## config.mk

```make
export PLATFORM = ihp-sg13g2
export DESIGN_NAME = song_reader_flat
export DESIGN_NICKNAME = d
export VERILOG_FILES = /design/src/rtl/song_reader_pkg.sv /design/src/rtl/song_reader_if.sv /design/src/rtl/song_reader.sv /design/src/flat_wrapper.sv
export SDC_FILE = /design/constraint.sdc
export NUM_CORES = 1
export LEC_CHECK = 0
export BUFFER_PORTS_ARGS = -buffer_cell sg13g2_buf_2
export CAP_MARGIN = 20
export CORE_AREA = 25 25 88 91
export CTS_BUF_LIST = sg13g2_buf_8
export DETAILED_ROUTE_END_ITERATION = 8
export DIE_AREA = 0 0 113 116
export GPL_TIMING_DRIVEN = 0
export PLACE_DENSITY = 0.87
export SYNTH_ARGS = -nofsm -noshare
export SYNTH_HDL_FRONTEND = slang
export SYNTH_SLANG_ARGS = --single-unit
```

## constraint.sdc

```tcl
create_clock -name clk -period 1.9 [get_ports clk]
set_input_delay 0.095 -clock clk [delete_from_list [all_inputs] [get_ports clk]]
set_output_delay 0.095 -clock clk [all_outputs]
set_load 0.01 [all_outputs]
```

## src/rtl/song_reader_pkg.sv

```systemverilog
// Shared widths, state encoding and ROM-word helpers for the song sequencer.
package song_reader_pkg;

  localparam int ADDR_W = 7;
  localparam int SONG_W = 2;
  localparam int IDX_W  = ADDR_W - SONG_W;
  localparam int NOTE_W = 6;
  localparam int DUR_W  = 6;
  localparam int WORD_W = NOTE_W + DUR_W;

  // A zero duration marks the end of a song's note list.
  localparam logic [DUR_W-1:0] DUR_END  = 6'd0;
  localparam logic [IDX_W-1:0] IDX_ZERO = 5'd0;
  localparam logic [IDX_W-1:0] IDX_ONE  = 5'd1;
  localparam logic [IDX_W-1:0] IDX_LAST = 5'd31;

  typedef enum logic [1:0] {
    ST_IDLE  = 2'd0,
    ST_FETCH = 2'd1,
    ST_WAIT  = 2'd2,
    ST_PLAY  = 2'd3
  } state_t;

  // True when the ROM word carries the end-of-song duration.
  function automatic logic is_end_marker(input logic [WORD_W-1:0] word);
    return (word[DUR_W-1:0] == DUR_END);
  endfunction

endpackage

```

## src/rtl/song_reader_if.sv

```systemverilog
// Bundle of controller, ROM and note-player signals around the song reader.
interface song_reader_if;
  import song_reader_pkg::*;

  logic                play;
  logic [SONG_W-1:0]   song;
  logic                note_done;
  logic [ADDR_W-1:0]   rom_addr;
  logic [WORD_W-1:0]   rom_dout;
  logic [NOTE_W-1:0]   note;
  logic [DUR_W-1:0]    duration;
  logic                new_note;
  logic                song_done;

  // Environment side: controller, ROM and note player.
  modport master (
    output play, song, note_done, rom_dout,
    input  rom_addr, note, duration, new_note, song_done
  );

  // Sequencer side.
  modport slave (
    input  play, song, note_done, rom_dout,
    output rom_addr, note, duration, new_note, song_done
  );
endinterface

```

## src/rtl/song_reader.sv

```systemverilog
// Song sequencer: walks a song's note list in the ROM, hands each note to the
// note player and advances one entry per note_done.
module song_reader
  import song_reader_pkg::*;
(
  input  logic          clk,
  input  logic          reset,
  song_reader_if.slave  bus
);

  state_t              state_r,     state_n;
  logic [IDX_W-1:0]    idx_r,       idx_n;
  logic [SONG_W-1:0]   song_q_r,    song_q_n;
  logic [NOTE_W-1:0]   note_r,      note_n;
  logic [DUR_W-1:0]    duration_r,  duration_n;
  logic                new_note_r,  new_note_n;
  logic                song_done_r, song_done_n;
  logic                song_changed_s;

  assign song_changed_s = (bus.song != song_q_r);

  assign bus.rom_addr  = {song_q_r, idx_r};
  assign bus.note      = note_r;
  assign bus.duration  = duration_r;
  assign bus.new_note  = new_note_r;
  assign bus.song_done = song_done_r;

  // Next-state, index and capture logic; a song change aborts the current entry.
  always_comb begin
    state_n     = state_r;
    idx_n       = idx_r;
    song_q_n    = song_q_r;
    note_n      = note_r;
    duration_n  = duration_r;
    new_note_n  = 1'b0;
    song_done_n = 1'b0;
    case (state_r)
      ST_IDLE: begin
        song_q_n = bus.song;
        if (bus.play) begin
          state_n = ST_FETCH;
        end else begin
          state_n = ST_IDLE;
        end
      end
      ST_FETCH: begin
        if (song_changed_s) begin
          song_q_n = bus.song;
          idx_n    = IDX_ZERO;
          state_n  = ST_IDLE;
        end else begin
          state_n  = ST_WAIT;
        end
      end
      ST_WAIT: begin
        if (song_changed_s) begin
          song_q_n = bus.song;
          idx_n    = IDX_ZERO;
          state_n  = ST_IDLE;
        end else begin
          note_n     = bus.rom_dout[WORD_W-1:DUR_W];
          duration_n = bus.rom_dout[DUR_W-1:0];
          if (is_end_marker(bus.rom_dout)) begin
            song_done_n = 1'b1;
            idx_n       = IDX_ZERO;
            state_n     = ST_IDLE;
          end else begin
            new_note_n  = 1'b1;
            state_n     = ST_PLAY;
          end
        end
      end
      ST_PLAY: begin
        if (song_changed_s) begin
          song_q_n = bus.song;
          idx_n    = IDX_ZERO;
          state_n  = ST_IDLE;
        end else if (bus.note_done && bus.play) begin
          if (idx_r == IDX_LAST) begin
            song_done_n = 1'b1;
            idx_n       = IDX_ZERO;
            state_n     = ST_IDLE;
          end else begin
            idx_n       = idx_r + IDX_ONE;
            state_n     = ST_FETCH;
          end
        end else begin
          state_n = ST_PLAY;
        end
      end
      default: begin
        idx_n   = IDX_ZERO;
        state_n = ST_IDLE;
      end
    endcase
  end

  // State, index and output registers.
  always_ff @(posedge clk or posedge reset) begin
    if (reset) begin
      state_r     <= ST_IDLE;
      idx_r       <= IDX_ZERO;
      song_q_r    <= 2'd0;
      note_r      <= 6'd0;
      duration_r  <= 6'd0;
      new_note_r  <= 1'b0;
      song_done_r <= 1'b0;
    end else begin
      state_r     <= state_n;
      idx_r       <= idx_n;
      song_q_r    <= song_q_n;
      note_r      <= note_n;
      duration_r  <= duration_n;
      new_note_r  <= new_note_n;
      song_done_r <= song_done_n;
    end
  end

endmodule

```

## src/flat_wrapper.sv

```systemverilog
// flat-port wrapper written by rule: the top's interface ports become plain ports
module song_reader_flat import song_reader_pkg::*;
  (clk, reset, bus_play, bus_song, bus_note_done, bus_rom_dout, bus_rom_addr, bus_note, bus_duration, bus_new_note, bus_song_done);
  song_reader_if bus_i ();
  input  logic clk;
  input  logic reset;
  input wire logic [$bits(bus_i.play)-1:0] bus_play;
  input wire logic [$bits(bus_i.song)-1:0] bus_song;
  input wire logic [$bits(bus_i.note_done)-1:0] bus_note_done;
  input wire logic [$bits(bus_i.rom_dout)-1:0] bus_rom_dout;
  output wire logic [$bits(bus_i.rom_addr)-1:0] bus_rom_addr;
  output wire logic [$bits(bus_i.note)-1:0] bus_note;
  output wire logic [$bits(bus_i.duration)-1:0] bus_duration;
  output wire logic [$bits(bus_i.new_note)-1:0] bus_new_note;
  output wire logic [$bits(bus_i.song_done)-1:0] bus_song_done;
  assign bus_i.play = bus_play;
  assign bus_i.song = bus_song;
  assign bus_i.note_done = bus_note_done;
  assign bus_i.rom_dout = bus_rom_dout;
  assign bus_rom_addr = bus_i.rom_addr;
  assign bus_note = bus_i.note;
  assign bus_duration = bus_i.duration;
  assign bus_new_note = bus_i.new_note;
  assign bus_song_done = bus_i.song_done;
  song_reader u_core (.clk(clk), .reset(reset), .bus(bus_i));
endmodule
```

## ihp-sg13g2_excerpts/config.mk

```make
# From ihp-sg13g2/config.mk (excerpt)
# A value set with ?= is a default, which the design's own settings replace.
export DONT_USE_CELLS += \
sg13g2_lgcp_1 \
sg13g2_sighold \
sg13g2_slgcp_1 \
sg13g2_dfrbp_2
export CORE_MARGIN ?= 17.5
export PLACE_DENSITY ?= 0.65
export MIN_ROUTING_LAYER    ?= Metal2
export MAX_ROUTING_LAYER    ?= Metal5
```

## ihp-sg13g2_excerpts/tech.lef

```lef
# From ihp-sg13g2/lef/sg13g2_tech.lef (excerpt)
LAYER Metal2
  TYPE ROUTING ;
  DIRECTION VERTICAL ;
  PITCH 0.48 ;
  WIDTH 0.20 ;
END Metal2
LAYER Metal3
  TYPE ROUTING ;
  DIRECTION HORIZONTAL ;
  PITCH 0.42 ;
  WIDTH 0.20 ;
END Metal3
LAYER Metal4
  TYPE ROUTING ;
  DIRECTION VERTICAL ;
  PITCH 0.48 ;
  WIDTH 0.20 ;
END Metal4
LAYER Metal5
  TYPE ROUTING ;
  DIRECTION HORIZONTAL ;
  PITCH 0.42 ;
  WIDTH 0.20 ;
END Metal5
# From ihp-sg13g2/lef/sg13g2_stdcell.lef (excerpt)
SITE CoreSite
  CLASS CORE ;
  SIZE 0.48 BY 3.78 ;
END CoreSite
```

## ihp-sg13g2_excerpts/setRC.tcl

```tcl
# From ihp-sg13g2/setRC.tcl (excerpt)
# Resistance in kohm and capacitance in pF, per um of wire. Final timing uses extracted values instead.
set_layer_rc -layer Metal2 -resistance 2.53519E-03 -capacitance 1.69121E-04
set_layer_rc -layer Metal3 -resistance 1.54329E-03 -capacitance 1.82832E-04
set_layer_rc -layer Metal4 -resistance 6.31424E-04 -capacitance 1.66454E-04
set_layer_rc -layer Metal5 -resistance 6.84051E-04 -capacitance 8.57431E-05
set_wire_rc -signal -resistance 2.07259E-03 -capacitance 1.73072E-04
set_wire_rc -clock -resistance 2.48603E-03 -capacitance 1.44812E-04
```

## ihp-sg13g2_excerpts/cells.lib

```liberty
/* An excerpt, not the whole library; the values are those that the flow read. It holds, for a
   selection of cell families, the type with the most instances after synthesis of run 1. Some cells
   of the worst setup path after synthesis of run 1 are included. Some of that path's arcs have
   their delay table, with only the index points near the path's slews and loads. Where several
   tables fit an arc's edges, the slowest sets its delay; tables that set no delay on this path are
   left out. Further tables are examples, with their first few index points only. Everything else is
   left out. */
/* ihp-sg13g2/lib/sg13g2_stdcell_typ_1p20V_25C.lib */
library (sg13g2_stdcell_typ_1p20V_25C) {
  delay_model : table_lookup;
  capacitive_load_unit (1,pf);
  leakage_power_unit : "1pW";
  time_unit : "1ns";
  voltage_unit : "1V";
  nom_temperature : 25;
  nom_voltage : 1.2;
  operating_conditions (sg13g2_stdcell_typ_1p20V_25C) {
    process : 1;
    temperature : 25;
    voltage : 1.2;
  }
  lu_table_template (TIMING_DELAY_7x7ds1) {
    variable_1 : input_net_transition;
    variable_2 : total_output_net_capacitance;
  }
  power_lut_template (passive_POWER_7x1ds1) {
    variable_1 : input_transition_time;
  }
  cell (sg13g2_buf_8) {
    area : 23.5872;
    pin (X) {
      direction : "output";
      function : "A";
      timing () {
        related_pin : "A";
        timing_sense : positive_unate;
        timing_type : combinational;
        cell_rise (TIMING_DELAY_7x7ds1) {
          index_1 ("0.174, 0.3294");
          index_2 ("0.001, 0.1872, 0.312");
          values ( \
            "0.118276, 0.194256, 0.23788", \
            "0.153844, 0.234287, 0.277558" \
          );
        }
      }
    }
    pin (A) {
      direction : "input";
      capacitance : 0.00856578;
    }
  }
  cell (sg13g2_dfrbpq_1) {
    area : 48.9888;
    cell_leakage_power : 510.516;
    pin (Q) {
      direction : "output";
      function : "IQ";
      timing () {
        related_pin : "CLK";
        timing_sense : non_unate;
        timing_type : rising_edge;
        cell_rise (TIMING_DELAY_7x7ds1) {
          index_1 ("0.0186, 0.0966, 0.174");
          index_2 ("0.001, 0.0234");
          values ( \
            "0.156312, 0.221556", \
            "0.193883, 0.259702", \
            "0.219552, 0.28525" \
          );
        }
      }
    }
    pin (CLK) {
      direction : "input";
      capacitance : 0.00276968;
      internal_power () {
        rise_power (passive_POWER_7x1ds1) {
          index_1 ("0.0186, 0.0966");
          values ( \
            "0.0110468, 0.0106605" \
          );
        }
      }
    }
    pin (D) {
      direction : "input";
      capacitance : 0.00141962;
    }
    pin (RESET_B) {
      direction : "input";
      capacitance : 0.00508666;
    }
    ff (IQ,IQN) {
      clear : "RESET_B'";
      clocked_on : "CLK";
      next_state : "D";
    }
  }
  cell (sg13g2_inv_1) {
    area : 5.4432;
    cell_leakage_power : 63.0032;
    pin (Y) {
      direction : "output";
      function : "!(A)";
    }
    pin (A) {
      direction : "input";
      capacitance : 0.00286745;
    }
  }
  cell (sg13g2_mux2_1) {
    area : 18.144;
    cell_leakage_power : 246.339;
    pin (X) {
      direction : "output";
      function : "(!S*A0)+(S*A1)";
      timing () {
        related_pin : "S";
        timing_sense : negative_unate;
        timing_type : combinational;
        when : "(A0 * !A1)";
        cell_fall (TIMING_DELAY_7x7ds1) {
          index_1 ("0.0186, 0.0966");
          index_2 ("0.001, 0.0234, 0.039");
          values ( \
            "0.138607, 0.204684, 0.240811", \
            "0.171992, 0.237997, 0.274246" \
          );
        }
      }
    }
    pin (A0) {
      direction : "input";
      capacitance : 0.00278055;
    }
    pin (A1) {
      direction : "input";
      capacitance : 0.00288461;
    }
    pin (S) {
      direction : "input";
      capacitance : 0.00505031;
    }
  }
  cell (sg13g2_nand3_1) {
    area : 9.072;
    cell_leakage_power : 87.1848;
    pin (Y) {
      direction : "output";
      function : "!(A*B*C)";
    }
    pin (A) {
      direction : "input";
      capacitance : 0.00287977;
    }
    pin (B) {
      direction : "input";
      capacitance : 0.00300949;
    }
    pin (C) {
      direction : "input";
      capacitance : 0.00297917;
    }
  }
  cell (sg13g2_nor4_2) {
    area : 21.7728;
    pin (Y) {
      direction : "output";
      function : "!(A+B+C+D)";
      timing () {
        related_pin : "C";
        timing_sense : negative_unate;
        timing_type : combinational;
        cell_rise (TIMING_DELAY_7x7ds1) {
          index_1 ("0.0966, 0.174");
          index_2 ("0.001, 0.0468");
          values ( \
            "0.115165, 0.392629", \
            "0.13108, 0.416917" \
          );
        }
      }
    }
    pin (A) {
      direction : "input";
      capacitance : 0.00575888;
    }
    pin (B) {
      direction : "input";
      capacitance : 0.00571716;
    }
    pin (C) {
      direction : "input";
      capacitance : 0.00567206;
    }
    pin (D) {
      direction : "input";
      capacitance : 0.00553397;
    }
  }
  cell (sg13g2_o21ai_1) {
    area : 9.072;
    cell_leakage_power : 126.64;
    pin (Y) {
      direction : "output";
      function : "!((A1+A2)*B1)";
    }
    pin (A1) {
      direction : "input";
      capacitance : 0.00337155;
    }
    pin (A2) {
      direction : "input";
      capacitance : 0.0033406;
    }
    pin (B1) {
      direction : "input";
      capacitance : 0.00320963;
    }
  }
  cell (sg13g2_xor2_1) {
    area : 14.5152;
    pin (X) {
      direction : "output";
      function : "(A^B)";
      timing () {
        related_pin : "B";
        timing_sense : non_unate;
        timing_type : combinational;
        cell_fall (TIMING_DELAY_7x7ds1) {
          index_1 ("0.0186, 0.0966, 0.174");
          index_2 ("0.001, 0.0234, 0.039");
          values ( \
            "0.0390439, 0.134151, 0.198205", \
            "0.0684126, 0.17613, 0.240803", \
            "0.0867431, 0.213214, 0.281447" \
          );
        }
      }
    }
    pin (A) {
      direction : "input";
      capacitance : 0.00574527;
    }
    pin (B) {
      direction : "input";
      capacitance : 0.00513561;
    }
  }
}
```

== After elaboration in Yosys (flattened, before gate mapping) ==
Index checks and enable logic that the tools add are counted.

* Bitwise logic cells: 1
* Add/subtract/negate cells: 1
* Reductions and logical operators: 7
* Eq/ne operators: 9
* Mux-type cells: 26

{| class="wikitable"
|+ Operators with widths
! cell !! number
|-
| two-way mux 5 bit || 6
|-
| one-hot mux 5 bit (3 select lines) || 1
|-
| two-way mux 2 bit || 6
|-
| two-way mux 1 bit || 10
|-
| one-hot mux 2 bit (4 select lines) || 1
|-
| logical NOT 6 bit || 1
|-
| != test 3 x 1 -> 1 bit (second input constant) || 2
|-
| adder 5 x 1 -> 5 bit (second input constant) || 1
|-
| == test 5 bit (second input constant) || 1
|-
| == test 2 bit (second input constant) || 2
|-
| != test 2 x 1 -> 1 bit (second input constant) || 2
|-
| one-hot mux 2 bit (2 select lines) || 1
|-
| AND reduction 4 bit || 1
|-
| nonzero test 3 bit || 1
|-
| OR reduction 3 bit || 1
|-
| == test 2 x 1 -> 1 bit (second input constant) || 1
|-
| logical NOT 2 bit || 1
|-
| != test 2 bit || 1
|-
| one-hot mux 1 bit (2 select lines) || 1
|-
| AND reduction 2 bit || 1
|-
| logical AND 1 bit || 1
|-
| NOT 1 bit || 1
|}

* Output and inout bits: 21
* Word-level logic and storage cells: 51
* Flip-flop bits (word level): 23
* Input bits: 18

== Logic depth before layout (Yosys ltp) ==
Gate-level depths: netlist of run 1.

* Depth in word-level cells: 5
* Depth in mapped cells: 5
* Depth with buffers taken out: 5

== Least setup slack after synthesis of run 1 ==
Ideal clock, no wire load.

* Path type: register to register
* Start point: register u_core.song_q_r[0]
* End point: register u_core.duration_r[0], in the netlist u_core.bus.duration[0]
* Data arrival time: 0.936 ns
* Data required time: 1.778 ns
* Path buffers: 1
* Cell stages (with the launch flop): 5
* Period minus slack after synthesis: 1.058 ns
* Library setup time: 0.122 ns
* Setup slack: 0.842 ns
* Cells stage by stage: dfrbpq_1 -> xor2_1 -> nor4_2 -> buf_8 -> mux2_1

* Cells in the longest elaborated chain, start to end: 3

{| class="wikitable"
|+ RTL lines
! what !! line !! text
|-
| start, declared || song_reader.sv:13 || <nowiki>logic [SONG_W-1:0] song_q_r, song_q_n;</nowiki>
|-
| start signal, assigned || song_reader.sv:111 || <nowiki>song_q_r <= song_q_n;</nowiki>
|-
| != test 2 bit || song_reader.sv:20 || <nowiki>assign song_changed_s = (bus.song != song_q_r);</nowiki>
|-
| NOT 1 bit (no source line) || - ||
|-
| AND reduction 2 bit (no source line) || - ||
|-
| end signal, assigned || song_reader.sv:113 || <nowiki>duration_r <= duration_n;</nowiki>
|-
| end, declared || song_reader.sv:15 || <nowiki>logic [DUR_W-1:0] duration_r, duration_n;</nowiki>
|}

No other way between the ends.
A chain may end at the register's enable or synchronous reset.

== Worst setup path after layout of run 1 ==
* Start point: register u_core.song_q_r[0]
* End point: register u_core.note_r[3], in the netlist u_core.bus.note[3]

* Cells in the longest elaborated chain, start to end: 3

{| class="wikitable"
|+ RTL lines
! what !! line !! text
|-
| != test 2 bit || song_reader.sv:20 ||
|-
| NOT 1 bit (no source line) || - ||
|-
| AND reduction 2 bit (no source line) || - ||
|-
| end signal, assigned || song_reader.sv:112 || <nowiki>note_r <= note_n;</nowiki>
|-
| end, declared || song_reader.sv:14 || <nowiki>logic [NOTE_W-1:0] note_r, note_n;</nowiki>
|}

No other way between the ends.

== Use of the excerpt's cells after synthesis of run 1 ==
{| class="wikitable"
|+ Instances and area
! cell type !! number !! total area (um^2)
|-
| dfrbpq_1 || 23 || 1126.7
|-
| mux2_1 || 12 || 217.7
|-
| o21ai_1 || 7 || 63.5
|-
| inv_1 || 5 || 27.2
|-
| nand3_1 || 4 || 36.3
|-
| nor4_2 || 2 || 43.5
|-
| xor2_1 || 2 || 29.0
|-
| buf_8 || 1 || 23.6
|-
| types not in the excerpt (16) || 32 || 315.7
|-
| total || 88 || 1883.3
|}

== Cell delays on the worst setup path before layout of run 1 ==
Ideal clock, no wire load.

* Path type: register to register
* Launch clock arrival: 0.0000 ns

{| class="wikitable"
|+ Arc by arc
! cell type !! arc !! edges !! input slew (ns) !! load capacitance (pF) !! cell delay (ns)
|-
| dfrbpq_1 || CLK to Q || rise to rise || 0.0000 || 0.0152 || 0.1887
|-
| xor2_1 || B to X || rise to fall || 0.0717 || 0.0175 || 0.1353
|-
| nor4_2 || C to Y || fall to rise || 0.1230 || 0.0291 || 0.2926
|-
| buf_8 || A to X || rise to rise || 0.3044 || 0.0460 || 0.1674
|-
| mux2_1 || S to X || rise to fall || 0.0480 || 0.0014 || 0.1525
|}

* Data arrival time: 0.9364 ns
* Data required time: 1.7782 ns
* Setup slack: 0.8418 ns

==> results.cfg, run 1 <==
[outcome]
status = finished clean

[logic_synthesis]
synthesis.area_sq_um = 1883
syn_inst = 88
ys.warnings.count = 1
yosys.area.top_type = dfrbpq_1
synth_top_area_frac = 0.5983
synth.avg_cell_area_sq_um = 21.40
synthFlopType = dfrbpq_1
ys_seq_area_frac = 0.5983
ys_ff_latch = 23
synth_nets = 106
synth_cell_types = 24
synth_area_leaders = dfrbpq_1, mux2_1, o21ai_1

[floorplan]
ioPinCount = 39
die_area_sq_um = 13110
die_w_um = 113
dieHeight_um = 116
num_rows = 17
num_tap_cells = 0
core_area_sq_um = 4010
initial_core_util = 0.4697

[clock_tree]
cts_sinks = 23
clockBufferDepth = 2
cts_inserted_buffers = 5
ctsResizeCount = 0
ctsHtreeMaxLevel = 2
path_clk_slew_ns = 0.03
cts_hold_buf = 0
clock_latency_ns = 0.14
cts_root_buffer = buf_8
cts_tree = built
cts_setup_buffers = 0

[layout]
drive_above_1_share = 0.3504
nNetsFinal = 156
final_core_util = 0.5955
fin_area_sq_um = 2388
layout.cells.non_filler = 137
syn2layout_area_growth_pct = 26.78
n_antenna_cell = 0

[timing]
slew_violations = 0
fmax_mhz = 744.3
layout_setup_ws_ns = 0.5565
tightest_slew_ns = 0.3988
slew_headroom = 0.8410
min_period_ns = 1.343
hold_violations = 0
fin_crit_sh = 0.7071
setup_viol_count_final = 0
rsz0062_at_grt = no
drv_fanout = 0
final.setup.tns_ns = 0
skew_ns = 0.002514

[global_routing]
grt_max_degree = 9
grt_pass1_vias = 878
grt_pass1_wl_mm = 6.033
gr-total-overflow = 0
grt_use_total = 0.04368
antenna_found_initial = 0

[power_and_ir_drop]
power.switching_uw = 256.0
switching_share = 0.1840
internal_power_uw = 1135
comb_power_share = 0.165
clkPwrFrac = 0.224
p_per_area_nw_per_um2 = 582.6
pwr-share-seq = 0.611
ir_drop_v = 0.003556
p_leak_uw = 0.1136

[drt]
ant_nets = 0
wl_mm = 3.935
first_iter_violations = 72
drc = 0
avgRoutedWirePerCell_um = 28.72
num_vias = 814
dr.pass1.iters = 4
avgViaCountPerCell = 5.942

[run]
drv_cap = 0

[placed_design]
port_buffers = 38
dpl.cell_count = 131
place.gp.congestion = 0.5347
dp_slack_ns = 0.5494
dp_hpwl_mm = 3.292
dpl_cell_area_sq_um = 2264

[critical_path]
cpLargestDelayFamily = buffers and inverters
slowest_delay_ns = 0.33
startpoint_type = register
path_class = register to register
rr_startpoint = u_core.song_q_r[0]
crit_path_top_delay_cell = nor4_2
critPathRequiredTime_ns = 1.92
crit_buf_inv = 2
crit_chain = xor2_1, nor4_2, buf_8, buf_1, mux2_1
path_max_fanout = 8
cp-end-kind = register
worstPathArrival_ns = 1.37
startpoint = u_core.song_q_r[0]

[hold_path]
min_from = bus_song[1]
hp-class = input pin to register
[stage by stage]
| stage | hold WS [ns] | total power [uW] |
|---|---|---|
| final | 0.1092 | 1391 |
| after global routing | 0.1073 | 1450 |
| after CTS | 0.1043 | 1406 |
| after detailed placement | 0.2578 | 1092 |
| after global placement | 0.2556 | 1077 |
| after floorplan | 0.1779 | 959.8 |
[Yosys cell counts (2+ instances only)]
| master | instances |
|---|---|
| nor2b_1 | 2 |
| nand2_1 | 4 |
| nor2_1 | 3 |
| nor4_1 | 3 |
| xor2_1 | 2 |
| a21oi_1 | 3 |
| nor4_2 | 2 |
| a21o_1 | 3 |
| inv_1 | 5 |
| nand2b_1 | 3 |
| dfrbpq_1 | 23 |
| o21ai_1 | 7 |
| nand3_1 | 4 |
| nor3_1 | 3 |
| mux2_1 | 12 |
[power groups by stage]
stage                     Combinational (uW)  Clock (uW)  Sequential, uW
after CTS                                237         317             851
after global routing                     253         336             861
after floorplan                         87.7           0             872
final                                    230         312             849
after global placement                   225           0             852
after detailed placement                 235           0             857
[final timing paths]
path,to,slack [ns],cells after the start
max in group asynchronous,u_core.bus.duration[1],1.27,4
min in group asynchronous,u_core.bus.note[4],0.31,3
worst min register to register,u_core.bus.note[5],0.32,1
worst max-delay path,u_core.bus.note[3],0.56,5
worst min-delay path,u_core.song_q_r[1],0.11,2
worst max register to register,u_core.bus.note[3],0.56,5
[registers in the layout, indices dropped and copies added (netlist names)]
signal                cells
u_core.bus.note           6
u_core.bus.new_note       1
u_core.bus.song_done      1
u_core.bus.duration       6
u_core.state_r            2
u_core.song_q_r           2
u_core.idx_r              5
[cells in the final DEF, fill, tap and decap left out]
cell / n
dlygate4sd2_1: 1
nand3_1: 4
buf_2: 38
xor2_1: 2
a21oi_2: 1
o21ai_1: 7
nor4_2: 2
inv_1: 6
nor2_1: 3
nand2b_1: 3
dfrbpq_1: 23
buf_8: 6
nor4_1: 3
a221oi_1: 1
nor3_1: 3
nor2_2: 1
and3_1: 1
nor2b_1: 2
nand2_1: 4
mux2_1: 12
a21oi_1: 3
nand4_1: 1
a21o_1: 3
and2_1: 1
buf_1: 6
[cell type report]
| class | count | area (sq um) |
|---|---|---|
| sequential | 23 | 1127 |
| clock buffer | 5 | 117.9 |
| fill | 223 | 1622 |
| buffer | 3 | 45.36 |
| timing repair buffer | 43 | 381.0 |
| multi-input combinational | 57 | 684.0 |
| clock inverter | 1 | 5.443 |
| inverter | 5 | 27.22 |
[layer usage]
metal   track usage  wire length, um
Metal5            0                0
Metal4            0               53
Metal3      0.06635             1628
Metal2       0.1129             2252
[cells by family (layout without fill, tap and decap cells)]
logic type / after synthesis / after routing / synth area share
DFF: 23 / 23 / 0.5983
muxes: 12 / 12 / 0.1156
buffers and inverters: 8 / 57 / 0.03854
xor gates and xnor gates: 2 / 2 / 0.01541
and+or+nand+nor: 28 / 28 / 0.1484
AOI/OAI and AO/OA: 15 / 15 / 0.08382
Power figures use the tool's default switching activity.
==> run 2, diff against run 1 <==
ABC_AREA = 1   (was default)
CORE_AREA = default   (was 25 25 88 91)
CORE_MARGIN = 25   (was default)
CORE_UTILIZATION = 47   (was default)
DIE_AREA = default   (was 0 0 113 116)
PLACE_DENSITY = 0.88   (was 0.87)
clock period = 1.1 ns   (was 1.9 ns; I/O delays follow)
==> results.cfg, run 2 <==
[layout]
final_core_util = 0.6640
n_antenna_cell = 0
nNetsFinal = 182
final_cell_mix = buf_2, dfrbpq_1, nand2_1
syn2layout_area_growth_pct = 30.35
final_common_cell = buf_2
register_area_sq_um = 1129
nFillCells = 182
layout.cells.non_filler = 163
drive_above_1_share = 0.3313
multi_input_area_sq_um = 702.2

[drt]
first_iter_violations = 56
route.metal4.wl_um = 40
drc = 0
wl_mm = 4.044
num_vias = 909
top_layer = Metal4
avgViaCountPerCell = 5.577
dr_wl_metal3_mm = 1.838
avgRoutedWirePerCell_um = 24.81
wl_metal2_mm = 2.165
dr.pass1.iters = 4
ant_nets = 0

[floorplan]
die_w_um = 114.7
num_tap_cells = 0
ioPinCount = 39
initial_core_util = 0.5094
die_area_sq_um = 13150
num_rows = 16
dieHeight_um = 114.7
core_area_sq_um = 3861

[timing]
layout_setup_ws_ns = 0.09192
drv_fanout = 0
setup_viol_count_final = 0
tightest_slew_ns = 0.2389
whs_ns = 0.07203
slew_violations = 0
slew_headroom = 0.9047
rsz0062_at_grt = yes
fin_crit_sh = 0.9164
skew_ns = 0.002184
min_period_ns = 1.008
hold_violations = 0
fmax_mhz = 992.0

[clock_tree]
ctsHtreeMaxLevel = 2
cts_sinks = 23
cts_inserted_buffers = 5
cts_root_buffer = buf_8
cts_tree = built
cts_hold_buf = 0
clockBufferDepth = 2
clock_latency_ns = 0.14
path_clk_slew_ns = 0.03

[global_routing]
grt_pass1_wl_mm = 6.170
grt_use_total = 0.04545
grt_max_degree = 9
antenna_found_initial = 0
grt_pass1_vias = 920
gr-total-overflow = 0

[hold_path]
hp-class = input pin to register

[logic_synthesis]
synth_top_area_frac = 0.5729
synth.avg_cell_area_sq_um = 18.21
ys_ff_latch = 23
synthFlopType = dfrbpq_1
synthesis.area_sq_um = 1967
synth_nets = 126
ys.warnings.count = 1
yosys.area.top_type = dfrbpq_1
syn_inst = 108
ys_seq_area_frac = 0.5729
synth_cell_types = 20
synth_area_leaders = dfrbpq_1, nand2_1, nand3_1
synth.most_common_cell = dfrbpq_1
synthTopCellsByCount = dfrbpq_1, nand2_1, nand3_1

[placed_design]
port_buffers = 38
place.gp.congestion = 0.5146
dp_hpwl_mm = 3.228
dp_slack_ns = -0.2848
dpl.cell_count = 152

[run]
drv_cap = 0

[power_and_ir_drop]
ir_drop_v = 0.004853
p_per_area_nw_per_um2 = 956.5
p_leak_uw = 0.1015

[outcome]
status = finished clean

[critical_path]
critPathRequiredTime_ns = 1.12
cp-end-kind = register
path_class = register to register
startpoint_type = register
path_max_fanout = 5
worstPathArrival_ns = 1.03
==> run 2: cell types whose count changed after synthesis, sizes merged, moves of 2 or more <==
cell / previous run / this run
a21o: 3 / 0
a21oi: 4 / 1
inv: 5 / 10
mux2: 12 / 6
nand2: 4 / 23
nand3: 4 / 13
nor2: 4 / 6
nor4: 5 / 0
xnor2: 0 / 4
==> run 2: logic make-up after synthesis <==
family / count (synthesis) / share of synthesized area
simple gates: 52 / 0.2242
buf+inv: 14 / 0.07380
mux: 6 / 0.05535
xor+xnor: 5 / 0.03690
compound gates: 8 / 0.03690
flops: 23 / 0.5729
==> run 2: layout make-up <==
class | instances | share of cell area
repair buffers | 50 | 0.1904
inverters | 10 | 0.02123
clock inverters | 1 | 0.002123
clock buffers | 5 | 0.04600
multi-input cells | 71 | 0.2739
flip-flops and latches | 23 | 0.4402
plain buffers | 3 | 0.02619
==> run 2: path summary, 6_finish.rpt <==
kind | startpoint | cells past startpoint | end | slack (ns)
max | u_core.song_q_r[0] | 8 | u_core.idx_r[0] | 0.09
min | bus_song[0] | 2 | u_core.song_q_r[0] | 0.07
max reg2reg | u_core.song_q_r[0] | 8 | u_core.idx_r[0] | 0.09
min reg2reg | u_core.bus.duration[1] | 2 | u_core.bus.duration[1] | 0.28
max in group asynchronous | reset | 4 | u_core.bus.new_note | 0.51
min in group asynchronous | reset | 3 | u_core.state_r[0] | 0.28
==> run 2: per-stage QoR <==
| step | power (uW) | instance area, sq um | TNS [ns] |
|---|---|---|---|
| 6_report | 2452 | 2564 | 0 |
| 5_1_grt | 2560 | 2564 | -0.03024 |
| 4_1_cts | 2476 | 2553 | 0 |
| 3_5_place_dp | 1916 | 2355 | -1.532 |
| 3_3_place_gp | 1895 | 2312 | 0 |
| 2_1_floorplan | 1682 | 1967 | 0 |
==> run 2: timing repair <==
action	4_1_cts	5_1_grt
gates cloned	0	0
setup buffers	7	3
pin swaps	5	8
resized for setup	6	4
endpoints found under the setup margin	11	10
==> run 2: metal layers <==
layer	up-vias	track usage
Metal1	484	-
Metal2	410	0.1163
Metal3	15	0.07088
Metal4	0	0
Metal5	-	0
==> run 2: worst max-delay path, stage by stage, from the launching register on <==
cell,delay (ns)
dfrbpq_1,0.18
xnor2_1,0.11
nand2_2,0.07
nor2b_2,0.07
buf_2,0.10
nand3_1,0.09
nand3_1,0.13
nand2_1,0.08
nand2_1,0.05
==> run 2: where the power goes <==
| group | internal, uW | total [uW] | switching (uW) |
|---|---|---|---|
| registers | 1420 | 1490 | 67.8 |
| logic | 216 | 424 | 208 |
| clock network | 338 | 539 | 202 |
==> run 3, diff against run 2 <==
CTS_BUF_LIST = sg13g2_buf_4   (was sg13g2_buf_8)
==> results.cfg, run 3 (same netlist as run 2, synthesis figures left out) <==
[outcome]
status = finished clean

[timing]
slew_violations = 0
skew_ns = 0.005296
tightest_slew_ns = 0.2423
hold_violations = 0
final.setup.tns_ns = 0
slew_headroom = 0.9034
min_period_ns = 1.026
whs_ns = 0.01889
drv_fanout = 0
setup_viol_count_final = 0
fmax_mhz = 974.7
rsz0062_at_grt = yes
fin_crit_sh = 0.9327

[critical_path]
worstPathArrival_ns = 1.10
reg2reg_to = u_core.idx_r[0]
startpoint_type = register
r2r_slack_ns = 0.07
rr_startpoint = u_core.song_q_r[0]
cp-end-kind = register
critPathRequiredTime_ns = 1.17
path_max_fanout = 5
r2r.worst_path.cells = 8
path_class = register to register

[layout]
fin_area_sq_um = 2555
nFillCells = 186
layout.cells.non_filler = 168
final_cell_mix = buf_2, dfrbpq_1, nand2_1
nNetsFinal = 187
drive_above_1_share = 0.3214
n_antenna_cell = 0
final_common_cell = buf_2
syn2layout_area_growth_pct = 29.89

[hold_path]
hold_end = u_core.song_q_r[0]
hp-class = input pin to register
min_from = bus_song[0]
holdPathStages = 2

[power_and_ir_drop]
p_per_area_nw_per_um2 = 884.0
pwr-share-seq = 0.657
power.switching_uw = 454.0
ir_drop_v = 0.003882
comb_power_share = 0.189
p_leak_uw = 0.1003
internal_power_uw = 1804
switching_share = 0.2010
clkPwrFrac = 0.154

[global_routing]
antenna_found_initial = 0
grt_max_degree = 9
grt_use_total = 0.04457
grt_pass1_wl_mm = 6.069
grt_pass1_vias = 908
gr-total-overflow = 0

[floorplan]
ioPinCount = 39
core_area_sq_um = 3861
dieHeight_um = 114.7
initial_core_util = 0.5094
die_w_um = 114.7
num_rows = 16
die_area_sq_um = 13150
num_tap_cells = 0

[clock_tree]
cts_inserted_buffers = 5
cts_hold_buf = 0
clockBufferDepth = 2
path_clk_slew_ns = 0.04
clock_latency_ns = 0.19
ctsHtreeMaxLevel = 2
cts_root_buffer = buf_4
cts_sinks = 23
cts_tree = built

[placed_design]
port_buffers = 38
dpl.cell_count = 152
dp_hpwl_mm = 3.228
place.gp.congestion = 0.5146
dpl_cell_area_sq_um = 2355

[drt]
first_iter_violations = 56
avgViaCountPerCell = 5.452
ant_nets = 0
drc = 0
avgRoutedWirePerCell_um = 24.21
dr.pass1.iters = 4
num_vias = 916
wl_mm = 4.068

[run]
drv_cap = 0
-- run 3: changes by cell type in the layout (fill, tap and decap cells not counted), sizes merged --
cell,before,now
buf,57,62
-- run 3: area by class of cell --
cell class | instances | area [sq um] | share of cell area
Inverter | 10 | 54.43 | 0.02131
Clock buffer | 5 | 72.58 | 0.02841
Clock inverter | 1 | 5.443 | 0.002131
Buffer | 3 | 67.13 | 0.02628
Timing Repair Buffer | 55 | 524.4 | 0.2053
Multi-Input combinational cell | 71 | 702.2 | 0.2749
Sequential cell | 23 | 1129 | 0.4418
-- run 3: worst max-delay path by stage --
stage	start	endpoint	slack [ns]	depth (start not counted)
floorplan	u_core.song_q_r[1]	u_core.bus.duration[0]	0.18	7
global placement	u_core.song_q_r[1]	u_core.idx_r[3]	0.14	7
CTS	u_core.song_q_r[1]	u_core.idx_r[0]	0.01	8
detailed placement	u_core.song_q_r[1]	u_core.bus.duration[3]	-0.28	9
global route	u_core.song_q_r[0]	u_core.idx_r[0]	-0.04	8
finish	u_core.song_q_r[0]	u_core.idx_r[0]	0.07	8
-- run 3: repair_timing --
action                     CTS  global route
setup endpoints to repair   11            10
pin swaps                    3             8
setup buffers                5             8
gates resized for setup      6             4
-- run 3: routing by layer --
| layer | vias up | global-route usage | wire length, um |
|---|---|---|---|
| Metal2 | 405 | 0.1160 | 2154 |
| Metal5 | - | 0 | 0 |
| Metal1 | 492 | - | - |
| Metal4 | 0 | 0 | 102 |
| Metal3 | 19 | 0.06806 | 1811 |
-- run 3: power by group through the flow --
stage               clock network (uW)  logic [uW]  registers [uW]
floorplan                            0         153            1530
global placement                     0         408            1490
detailed placement                   0         421            1500
CTS                                355         435            1490
global route                       386         473            1500
finish                             349         426            1480
-- run 3: through the flow --
step | power [uW] | utilization | setup WS [ns]
after floorplan | 1682 | - | 0.1834
after global placement | 1895 | 0.5987 | 0.1377
after global routing | 2360 | 0.6617 | -0.04434
after CTS | 2275 | 0.6476 | 0.01210
after detailed placement | 1916 | 0.6100 | -0.2848
final | 2258 | 0.6617 | 0.07407
-- run 3: worst max-delay path, cell delays in order (launching register included) --
cell and delay (ns):
dfrbpq_1 0.19, xnor2_1 0.11, nand2_2 0.07, nor2b_2 0.07, buf_2 0.10, nand3_1 0.10, nand3_1 0.14, nand2_1 0.08
nand2_1 0.05
